==> src/rtl/controladora_pkg.sv <==
// Shared types and constants for the countdown-timer mode controller.
package controladora_pkg;

  localparam int unsigned VAL_W = 8;

  localparam logic [2:0] MODO_IDLE  = 3'd0;
  localparam logic [2:0] MODO_SET   = 3'd1;
  localparam logic [2:0] MODO_RUN   = 3'd2;
  localparam logic [2:0] MODO_PAUSE = 3'd3;
  localparam logic [2:0] MODO_DONE  = 3'd4;

  typedef enum logic [2:0] {
    ST_IDLE  = MODO_IDLE,
    ST_SET   = MODO_SET,
    ST_RUN   = MODO_RUN,
    ST_PAUSE = MODO_PAUSE,
    ST_DONE  = MODO_DONE
  } estado_t;

endpackage

==> src/rtl/contador_regressivo.sv <==
// Loadable 8-bit down-counter that saturates at zero; load beats enable.
module contador_regressivo
  import controladora_pkg::*;
(
  input  logic             clk,
  input  logic             rst,
  input  logic             load,
  input  logic [VAL_W-1:0] load_val,
  input  logic             en,
  output logic [VAL_W-1:0] cnt_next_c,
  output logic             zero_next
);

  logic [VAL_W-1:0] cnt_q;
  logic [VAL_W-1:0] cnt_d;

  always_comb begin
    cnt_d = cnt_q;
    if (load) begin
      cnt_d = load_val;
    end else if (en && (cnt_q != '0)) begin
      cnt_d = cnt_q - VAL_W'(1);
    end
  end

  always_ff @(posedge clk) begin
    if (rst) begin
      cnt_q <= '0;
    end else begin
      cnt_q <= cnt_d;
    end
  end

  assign cnt_next_c = cnt_d;
  assign zero_next  = en && (cnt_q == VAL_W'(1));

endmodule

==> src/rtl/controle_temporizador.sv <==
// Countdown-timer sequencer: owns setpoint, alarm counter and mode FSM.
module controle_temporizador
  import controladora_pkg::*;
#(
  parameter int unsigned MAX_VAL = 99,
  parameter int unsigned ALARM_T = 10
) (
  input  logic             clk,
  input  logic             rst,
  input  logic             a_long,
  input  logic             b_short,
  input  logic             tick,
  output logic [VAL_W-1:0] valor,
  output logic [2:0]       modo,
  output logic             rodando,
  output logic             alarme
);

  localparam int unsigned ALARM_W = $clog2(ALARM_T + 1);

  estado_t            state_q, state_d;
  logic [VAL_W-1:0]   setpoint_q, setpoint_d;
  logic [ALARM_W-1:0] alarm_q, alarm_d, alarm_inc;
  logic [VAL_W-1:0]   valor_q, valor_d;
  logic [2:0]         modo_q, modo_d;
  logic               rodando_q, rodando_d;
  logic               alarme_q, alarme_d;

  logic               cnt_load, cnt_en, zero_next;
  logic [VAL_W-1:0]   cnt_load_val, cnt_next;

  contador_regressivo u_cnt (
    .clk        (clk),
    .rst        (rst),
    .load       (cnt_load),
    .load_val   (cnt_load_val),
    .en         (cnt_en),
    .cnt_next_c (cnt_next),
    .zero_next  (zero_next)
  );

  assign alarm_inc = alarm_q + ALARM_W'(1);

  // Next-state logic; a_long is always tested before b_short, pulses before tick.
  always_comb begin
    state_d      = state_q;
    setpoint_d   = setpoint_q;
    alarm_d      = alarm_q;
    cnt_load     = 1'b0;
    cnt_load_val = setpoint_q;
    cnt_en       = 1'b0;
    case (state_q)
      ST_IDLE: begin
        if (a_long) begin
          state_d = ST_SET;
        end else if (b_short && (setpoint_q != '0)) begin
          state_d  = ST_RUN;
          cnt_load = 1'b1;
        end
      end
      ST_SET: begin
        if (a_long) begin
          state_d = ST_IDLE;
        end else if (b_short) begin
          setpoint_d = (setpoint_q >= VAL_W'(MAX_VAL)) ? '0 : setpoint_q + VAL_W'(1);
        end
      end
      ST_RUN: begin
        if (a_long) begin
          state_d = ST_IDLE;
        end else if (b_short) begin
          state_d = ST_PAUSE;
        end else if (tick) begin
          cnt_en = 1'b1;
          if (zero_next) begin
            state_d = ST_DONE;
            alarm_d = '0;
          end
        end
      end
      ST_PAUSE: begin
        if (a_long) begin
          state_d = ST_IDLE;
        end else if (b_short) begin
          state_d = ST_RUN;
        end
      end
      ST_DONE: begin
        if (a_long || b_short) begin
          state_d = ST_IDLE;
          alarm_d = '0;
        end else if (tick) begin
          alarm_d = alarm_inc;
          if (alarm_inc == ALARM_W'(ALARM_T)) begin
            state_d = ST_IDLE;
            alarm_d = '0;
          end
        end
      end
      default: begin
        state_d      = ST_IDLE;
        alarm_d      = '0;
        cnt_load     = 1'b1;
        cnt_load_val = '0;
      end
    endcase
  end

  // Outputs are decoded from next-state values so they register in step with the state.
  always_comb begin
    valor_d   = '0;
    modo_d    = 3'(state_d);
    rodando_d = (state_d == ST_RUN);
    alarme_d  = (state_d == ST_DONE);
    case (state_d)
      ST_IDLE, ST_SET:  valor_d = setpoint_d;
      ST_RUN, ST_PAUSE: valor_d = cnt_next;
      default:          valor_d = '0;
    endcase
  end

  always_ff @(posedge clk) begin
    if (rst) begin
      state_q    <= ST_IDLE;
      setpoint_q <= '0;
      alarm_q    <= '0;
      valor_q    <= '0;
      modo_q     <= MODO_IDLE;
      rodando_q  <= 1'b0;
      alarme_q   <= 1'b0;
    end else begin
      state_q    <= state_d;
      setpoint_q <= setpoint_d;
      alarm_q    <= alarm_d;
      valor_q    <= valor_d;
      modo_q     <= modo_d;
      rodando_q  <= rodando_d;
      alarme_q   <= alarme_d;
    end
  end

  assign valor   = valor_q;
  assign modo    = modo_q;
  assign rodando = rodando_q;
  assign alarme  = alarme_q;

endmodule
==> config.mk <==
export PLATFORM = asap7
export DESIGN_NAME = controle_temporizador
export DESIGN_NICKNAME = d
export VERILOG_FILES = /design/src/rtl/controladora_pkg.sv /design/src/rtl/contador_regressivo.sv /design/src/rtl/controle_temporizador.sv
export SDC_FILE = /design/constraint.sdc
export NUM_CORES = 1
export LEC_CHECK = 0
export BUFFER_PORTS_ARGS = -buffer_cell BUFx2_ASAP7_75t_R
export CORE_MARGIN = 0.5
export CORE_UTILIZATION = 30
export CORNER = TC
export DETAILED_ROUTE_END_ITERATION = 10
export PLACE_DENSITY = 0.44
export SYNTH_ARGS = -nofsm -noshare
export SYNTH_HDL_FRONTEND = slang
export SYNTH_SLANG_ARGS = --single-unit
==> constraint.sdc <==
# times in ps, capacitances in fF
create_clock -name clk -period 350 [get_ports clk]
set_input_delay 35 -clock clk [delete_from_list [all_inputs] [get_ports clk]]
set_output_delay 35 -clock clk [all_outputs]
set_load 1 [all_outputs]
==> results.cfg, run 1 <==
[logic_synthesis]
yosysWarnings = 1
ys_seq_elements = 32
synthFlopType = DFFHQNx1
synth_area_um2 = 24.74
synth_cell_type_count = 31
netlist_instances = 201
synth.top_cell.area_share_pct = 37.71
ys_seq_area_share_pct = 37.71
async_reset_ff_share_pct = 0
syn_area_per_cell_um2 = 0.1231
synthTopCellsByArea = DFFHQNx1 (38%), INVx1 (5.8%), AND2x2 (5.3%), AO21x1 (4.9%), AND3x1 (3.9%)
yosysTopAreaCell = DFFHQNx1
syn_nets = 206

[timing]
slew_viol_final = 0
layout_setup_ws_ps = 33.81
fin_setup_tns_ps = 0
slew_headroom_pct = 72.25
final.setup_skew_ps = 4.977
period_share_pct = 90.34
hold_violations = 0
rsz0062_at_grt = no
layout_min_cycle_time_ps = 316.2
max_freq_mhz = 3163
hold_ws_ps = 14.03
tightest_slew_ps = 88.80
setup_viol = 0

[pwr]
swShare_pct = 25.37
p_comb_share_pct = 6.0
ir_worst_vdd_uv = 1852
finalPower_uw = 186.1
p_sw_uw = 47.21
power_frac_clock_pct = 35.2
p_int_uw = 138.9
leakage_nw = 27.47
p_per_area_nw_per_um2 = 6572
pwr-share-seq_pct = 58.8

[critical_path]
slowest_stage = DFFHQNx1
crit_type = reg -> reg
start_kind = register
critical_path_arrival_ps = 367
required_ps = 401
crit_family = simple AND/OR/NAND/NOR gates
cp-end-kind = register
path_buf_inv = 1
cp_cell_sequence = INVx6, OR5x2, OR3x1, OR3x1, XNOR2x1, AO32x1
path_common_cell = OR3x1
path_max_fanout = 8
cpPeakStageDelay_ps = 93

[placement]
hpwl_um = 370.7
placed_cell_area_um2 = 27.57
port_buffers = 17
pre_cts_ws_ps = 39.80
dp_cells = 280
gp_congestion = 0.5367

[global_routing]
grt_max_degree = 13
overflow = 0
grt_usage_pct = 6.400
grt_pass1_wl_um = 791
grt_pass1_vias = 1668

[clocking]
cts_buffer_depth = 2
clk_latency_ps = 52
cts_buffers = 5
cts_setup_buffers = 0
htree_num_levels = 2
postCtsResizedCells = 0
clk_pin_slew_ps = 33
cts_tree = done
root_buffer = BUFx2
clock-sinks = 32

[min_path]
hp-class = in -> reg

[floorplan]
dieArea_um2 = 101.6
core-area_um2 = 80.35
rows = 33
die_y_um = 10.08
io_pins = 18
initial_core_util_pct = 30.79
die_w_um = 10.08

[detailed_routing]
vias = 1841
antenna_left = 0
drt-total-wl_um = 500
detail_route.wl_per_cell_um = 1.730
drt_first_pass_iters = 2
remaining_drc_errors = 0
first_iter_violations = 38
vias_per_cell = 6.370

[cells_and_area]
antenna_cells = 0
layout_common_cells = INVx1 (33), DFFHQNx1 (32), BUFx2 (23), AND2x2 (15), AO21x1 (14)
fin_cells = 289
final_cell_area_um2 = 28.31
fillers = 431
fin_util_pct = 35.24
final_nets = 227
drive_above_1_share_pct = 29.60
layout_commonest_cell = INVx1
area_delta_synth_final_pct = 14.44

[outcome]
run_status = finished, final reports clean

[flow_run]
cap_violations = 0
cells by family after synthesis:
kind of cell / after synthesis / share of synthesized area, %
AOI/OAI and AO/OA: 48 / 21.10
and+or+nand+nor: 73 / 28.29
DFF: 32 / 37.71
xor gates and xnor gates: 6 / 3.948
buffers and inverters: 42 / 8.957
worst reg2reg max path, delay by kind of cell (launching register included):
family | cells | stage delay (ps)
AOI/OAI and AO/OA | 1 | 33
xor gates and xnor gates | 1 | 28
buffers and inverters | 1 | 15
and+or+nand+nor | 3 | 146
DFF | 1 | 93
routing by layer:
layer / GRT usage [%] / wire length [µm] / up-vias / share of wire [%]
M7: 0 / 0 / - / 0
M6: 0 / 0 / 0 / 0
M5: 2.024 / 12 / 0 / 2.4
M4: 1.829 / 26 / 19 / 5.2
M3: 12.18 / 242 / 80 / 48
M2: 15.23 / 217 / 999 / 43
M1: - / - / 743 / -
worst paths after layout:
kind                            startpoint  cells past startpoint         end  slack (ps)
worst min-delay path                   rst                      3  alarm_q[2]          14
worst min register to register  alarm_q[3]                      2  alarm_q[3]          66
worst max register to register     modo[1]                      6    valor[5]          34
worst max-delay path               modo[1]                      6    valor[5]          34
cell type report:
type	count	area (µm²)	area share, %
well taps	66	1.925	6.797
inverters	35	1.618	5.716
flip-flops and latches	32	9.331	32.96
clock buffers	7	0.5978	2.111
clock inverters	1	0.07290	0.2575
repair buffers	21	1.575	5.561
multi-input cells	127	13.19	46.60
power groups by stage:
| stage | Combinational, mW | Clock [mW] | Sequential (mW) |
|---|---|---|---|
| 6_report | 0.0112 | 0.0655 | 0.109 |
| 5_1_grt | 0.0119 | 0.0709 | 0.109 |
| 4_1_cts | 0.0113 | 0.0676 | 0.109 |
| 3_5_place_dp | 0.0111 | 0 | 0.114 |
| 3_3_place_gp | 0.0112 | 0 | 0.114 |
| 2_1_floorplan | 0.00905 | 0 | 0.113 |
synth_stat cells, drive strengths merged, types with 4 or more instances:
master	number
AND2	15
AND3	11
AND4	7
AND5	5
AO21	14
AO22	6
AO32	8
AOI21	7
BUF	7
DFFHQN	32
INV	35
NAND2	8
NOR2	4
OA21	6
OAI21	4
OR2	5
OR3	7
OR4	7
XNOR2	6
what timing repair did:
item / in CTS / in global routing
endpoints found under the setup margin: 0 / 0
hold buffers: 1 / 0
endpoints found under the hold margin: 4 / 0
registers in the layout (all words and copies together) (netlist names):
signal / cells
alarm_q: 4
modo: 3
rodando: 1
setpoint_q: 8
u_cnt.cnt_q: 8
valor: 8
Note: power is estimated with default switching activity, not from simulation.
==> inputs of run 2 (changes only) <==
--- a/config.mk
+++ b/config.mk
@@ -7,10 +7,11 @@
 export LEC_CHECK = 0
 export BUFFER_PORTS_ARGS = -buffer_cell BUFx2_ASAP7_75t_R
 export CORE_MARGIN = 0.5
-export CORE_UTILIZATION = 30
+export CORE_UTILIZATION = 59
 export CORNER = TC
+export CTS_CLUSTER_DIAMETER = 5
 export DETAILED_ROUTE_END_ITERATION = 10
-export PLACE_DENSITY = 0.44
+export PLACE_DENSITY = 0.77
 export SYNTH_ARGS = -nofsm -noshare
 export SYNTH_HDL_FRONTEND = slang
 export SYNTH_SLANG_ARGS = --single-unit
==> run 2 against run 1 <==
  * Flip-flop and latch count did not move
  * Clock power increased by 35%
  * Die area shrank 45%
  * Critical endpoint unchanged
  * Largest cell class unchanged
  * Sequential share of layout area is 0.41 points higher
  * Via count is 2.1% higher
  * Core utilization is 35 points higher
  * Critical path depth unchanged
  * Global-route usage grew 4.0 points
  * Worst setup slack got worse by 2.2 ps
==> results.cfg, run 2 (same netlist as run 1, synthesis figures left out) <==
[floorplan]
initial_core_util_pct = 62.00
die_w_um = 7.475
die_y_um = 7.475
dieArea_um2 = 55.88
io_pins = 18
rows = 23
core-area_um2 = 39.91

[placement]
hpwl_um = 348.5
gp_congestion = 0.5081
placed_cell_area_um2 = 26.90
dp_cells = 259
port_buffers = 17
pre_cts_ws_ps = 40.12

[timing]
period_share_pct = 90.96
slew_viol_final = 0
hold_violations = 0
layout_min_cycle_time_ps = 318.4
hold_ws_ps = 14.33
slew_headroom_pct = 72.25
setup_viol = 0
layout_setup_ws_ps = 31.64
final.setup_skew_ps = 4.916
tightest_slew_ps = 88.80
fin_setup_tns_ps = 0
rsz0062_at_grt = no
max_freq_mhz = 3141

[detailed_routing]
drt-total-wl_um = 449
remaining_drc_errors = 0
vias = 1879
wl_m2_um = 169
antenna_left = 0
wl_m4_um = 51
m3_length_um = 214
detail_route.wl_per_cell_um = 1.675
vias_per_cell = 7.011
first_iter_violations = 22
drt_first_pass_iters = 2

[clocking]
postCtsResizedCells = 0
clk_pin_slew_ps = 31
cts_buffers = 5
clk_latency_ps = 52
cts_setup_buffers = 0
cts_buffer_depth = 2
cts_tree = done
root_buffer = BUFx2
htree_num_levels = 2
hold_buffers = 1
clock-sinks = 32

[cells_and_area]
antenna_cells = 0
final_cell_area_um2 = 27.96
fin_util_pct = 70.08
fillers = 236
drive_above_1_share_pct = 29.28
layout_commonest_cell = INVx1
area_delta_synth_final_pct = 13.02
layout_common_cells = INVx1 (33), DFFHQNx1 (32), BUFx2 (24), AND2x2 (15), AO21x1 (14)
fin_cells = 268
final-seq-area_um2 = 9.331
final_nets = 226
multiInputGateArea_um2 = 13.19

[pwr]
leakage_nw = 27.84
p_int_uw = 163.6
p_comb_share_pct = 5.4
swShare_pct = 21.76
p_sw_uw = 45.50
finalPower_uw = 209.1
p_per_area_nw_per_um2 = 7477
ir_worst_vdd_uv = 2553
pwr-share-seq_pct = 52.3
power_frac_clock_pct = 42.3

[critical_path]
cpPeakStageDelay_ps = 93
path_common_cell = OR3x1
r2r_end = valor[5]
start_kind = register
slowest_stage = DFFHQNx1
cp-endpoint = valor[5]
regToRegSetupSlack_ps = 32
worstSetupStartpoint = modo[1]
required_ps = 399
path_buf_inv = 1
path_max_fanout = 8
cp_num_cells = 6
worstReg2RegStart = modo[1]
crit_type = reg -> reg
reg2regPathDepth = 6
crit_family = simple AND/OR/NAND/NOR gates
cp-end-kind = register
critical_path_arrival_ps = 367
cp_cell_sequence = INVx6, OR5x2, OR3x1, OR3x1, XNOR2x1, AO32x1

[global_routing]
overflow = 0
grt_usage_pct = 10.38
grt_pass1_wl_um = 738
grt_max_degree = 19
grt_pass1_vias = 1704

[flow_run]
cap_violations = 0

[outcome]
run_status = finished, final reports clean

[min_path]
hp-class = in -> reg
-- run 2: worst min path at each step --
stage | start | to | slack, ps | cells past startpoint
finish | rst | alarm_q[3] | 14 | 3
global route | rst | alarm_q[1] | 12 | 3
CTS | rst | alarm_q[3] | 14 | 3
detailed placement | rst | alarm_q[3] | 60 | 2
global placement | rst | alarm_q[1] | 59 | 2
floorplan | tick | modo[2] | 53 | 2
-- run 2: worst min-delay path: cells and delay by family --
kind | cells | cell delay, ps
buf+inv | 2 | 37
compound gates | 1 | 10
-- run 2: metal layers --
layer / up-vias / track usage [%] / part of all wire (%)
M7: - / 0 / 0
M1: 741 / - / -
M6: 0 / 0 / 0
M3: 127 / 20.17 / 48
M2: 993 / 23.83 / 38
M5: 0 / 2.953 / 2.9
M4: 18 / 3.764 / 11
-- run 2: power by group through the flow --
stage               clock network, mW  logic (mW)  registers (mW)
floorplan                           0     0.00905           0.113
global placement                    0      0.0108           0.114
detailed placement                  0      0.0110           0.114
CTS                            0.0891      0.0112           0.109
global route                   0.0927      0.0117           0.109
finish                         0.0884      0.0113           0.109
-- run 2: cell type report --
class | count | share of cell area (%)
Clock buffer | 8 | 3.545
Inverter | 35 | 5.787
Multi-Input combinational cell | 127 | 47.18
Sequential cell | 32 | 33.37
Tap cell | 46 | 4.797
Timing Repair Buffer | 20 | 5.318
==> inputs of run 3 (changes only) <==
--- a/config.mk
+++ b/config.mk
@@ -6,12 +6,14 @@
 export NUM_CORES = 1
 export LEC_CHECK = 0
 export BUFFER_PORTS_ARGS = -buffer_cell BUFx2_ASAP7_75t_R
+export CELL_PAD_IN_SITES_DETAIL_PLACEMENT = 0
+export CELL_PAD_IN_SITES_GLOBAL_PLACEMENT = 1
 export CORE_MARGIN = 0.5
-export CORE_UTILIZATION = 59
+export CORE_UTILIZATION = 46
 export CORNER = TC
 export CTS_CLUSTER_DIAMETER = 5
 export DETAILED_ROUTE_END_ITERATION = 10
-export PLACE_DENSITY = 0.77
+export PLACE_DENSITY = 0.76
 export SYNTH_ARGS = -nofsm -noshare
 export SYNTH_HDL_FRONTEND = slang
 export SYNTH_SLANG_ARGS = --single-unit
==> constraint.sdc (replaced) <==
# times in ps, capacitances in fF
create_clock -name clk -period 300 [get_ports clk]
set_input_delay 30 -clock clk [delete_from_list [all_inputs] [get_ports clk]]
set_output_delay 30 -clock clk [all_outputs]
set_load 1 [all_outputs]
==> run 3 against run 2 <==
  * Clock-buffer cell count down 1
  * Clock skew down 0.39 ps
  * Core utilization down 15 points
  * Clock power up 27%
  * Flip-flop and latch count unchanged
  * Power up 21%
  * Non-clock buffer count up 11
  * Critical endpoint is now valor[4]
==> results.cfg, run 3 (same netlist as run 1, synthesis figures left out) <==
[clocking]
root_buffer = BUFx2
cts_setup_buffers = 0
htree_num_levels = 2
cts_buffers = 5
clk_pin_slew_ps = 34
cts_tree = done
postCtsResizedCells = 0
clk_latency_ps = 52
clock-sinks = 32
cts_buffer_depth = 2

[timing]
setup_viol = 0
hold_ws_ps = 11.79
final.setup_skew_ps = 4.531
layout_setup_ws_ps = 9.984
fin_setup_tns_ps = 0
layout_min_cycle_time_ps = 290.0
tightest_slew_ps = 66.52
period_share_pct = 96.67
rsz0062_at_grt = no
hold_violations = 0
max_freq_mhz = 3448
slew_headroom_pct = 79.21
slew_viol_final = 0

[global_routing]
overflow = 0
grt_max_degree = 13
grt_pass1_wl_um = 795
grt_pass1_vias = 1757
grt_usage_pct = 9.217

[placement]
port_buffers = 17
pre_cts_ws_ps = 12.39
dp_cells = 278
hpwl_um = 373.3
gp_congestion = 0.5832

[floorplan]
initial_core_util_pct = 46.56
dieArea_um2 = 69.44
die_w_um = 8.333
rows = 27
core-area_um2 = 53.14
die_y_um = 8.333
io_pins = 18

[min_path]
hold_depth = 3
worstHoldStart = rst
holdPathEnd = alarm_q[1]
hp-class = in -> reg

[detailed_routing]
m3_length_um = 223
wl_m4_um = 38
vias_per_cell = 6.523
wl_m2_um = 201
first_iter_violations = 30
drt_first_pass_iters = 3
antenna_left = 0
remaining_drc_errors = 0
drt-total-wl_um = 475
vias = 1872
detail_route.wl_per_cell_um = 1.655

[critical_path]
r2r_end = valor[4]
required_ps = 339
cp-end-kind = register
critical_path_arrival_ps = 329
path_max_fanout = 8
reg2regPathDepth = 5
crit_type = reg -> reg
worstReg2RegStart = setpoint_q[3]
start_kind = register
regToRegSetupSlack_ps = 10

[pwr]
leakage_nw = 30.65
p_per_area_nw_per_um2 = 8617
ir_worst_vdd_uv = 2330

[cells_and_area]
fillers = 304
area_delta_synth_final_pct = 18.68
drive_above_1_share_pct = 32.62
layout_common_cells = INVx1 (33), DFFHQNx1 (32), BUFx2 (23), AND2x2 (15), AO21x1 (14)
final_nets = 237
antenna_cells = 0
layout_commonest_cell = INVx1
fin_cells = 287

[flow_run]
cap_violations = 0

[outcome]
run_status = finished, final reports clean
run 3: cell types whose count changed in the layout (fill, tap and decap cells not counted):
cell and change:
BUFx6f +2, BUFx10 +1, BUFx2 -1, BUFx4f -1, BUFx3 +9, INVx3 +1
run 3: timing repair:
action                     in CTS  in global routing
hold endpoints to repair        4                  0
hold buffers                    1                  0
setup endpoints to repair       0                  0
run 3: area by class of cell:
type	count	area (µm²)	area share (%)
Multi-Input combinational cell	127	13.19	44.94
Sequential cell	32	9.331	31.78
Clock buffer	7	1.006	3.426
Clock inverter	1	0.07290	0.2483
Inverter	35	1.618	5.511
Timing Repair Buffer	31	2.566	8.739
Tap cell	54	1.575	5.362
run 3: worst max-delay path by stage:
stage	start	slack [ps]	end	cells past startpoint
after global placement	setpoint_q[3]	13	valor[1]	5
after floorplan	u_cnt.cnt_q[6]	15	alarm_q[1]	6
after detailed placement	setpoint_q[3]	12	valor[4]	5
after global routing	modo[1]	2	valor[5]	7
final	setpoint_q[3]	10	valor[4]	5
after CTS	modo[1]	10	valor[4]	7
run 3: metal layers:
| metal | track usage [%] | up-vias | part of all wire [%] |
|---|---|---|---|
| M1 | - | 764 | - |
| M2 | 22.36 | 998 | 42 |
| M3 | 17.25 | 97 | 47 |
| M4 | 2.975 | 13 | 8.0 |
| M5 | 2.475 | 0 | 2.3 |
| M6 | 0 | 0 | 0 |
| M7 | 0 | - | 0 |
run 3: worst max-delay path: stages (launching register included):
cell and delay, ps:
DFFHQNx1 70, AND4x1 42, AND5x1 45, OR2x2 27, AND5x1 58, AO32x1 35
run 3: power by group:
part | internal, mW | switching (mW) | total, mW
Clock | 0.0652 | 0.0465 | 0.112
Sequential | 0.126 | 0.00106 | 0.127
Combinational | 0.00576 | 0.00820 | 0.0140
Total | 0.197 | 0.0558 | 0.253
run 3: stage by stage:
stage                     cell area [µm²]  util, %  power (mW)
after detailed placement            28.21    53.09      0.1467
after global routing                29.36    55.25      0.2585
after global placement              28.21    53.09      0.1466
after CTS                           29.36    55.25      0.2542
final                               29.36    55.25      0.2530
after floorplan                     24.74        -      0.1429
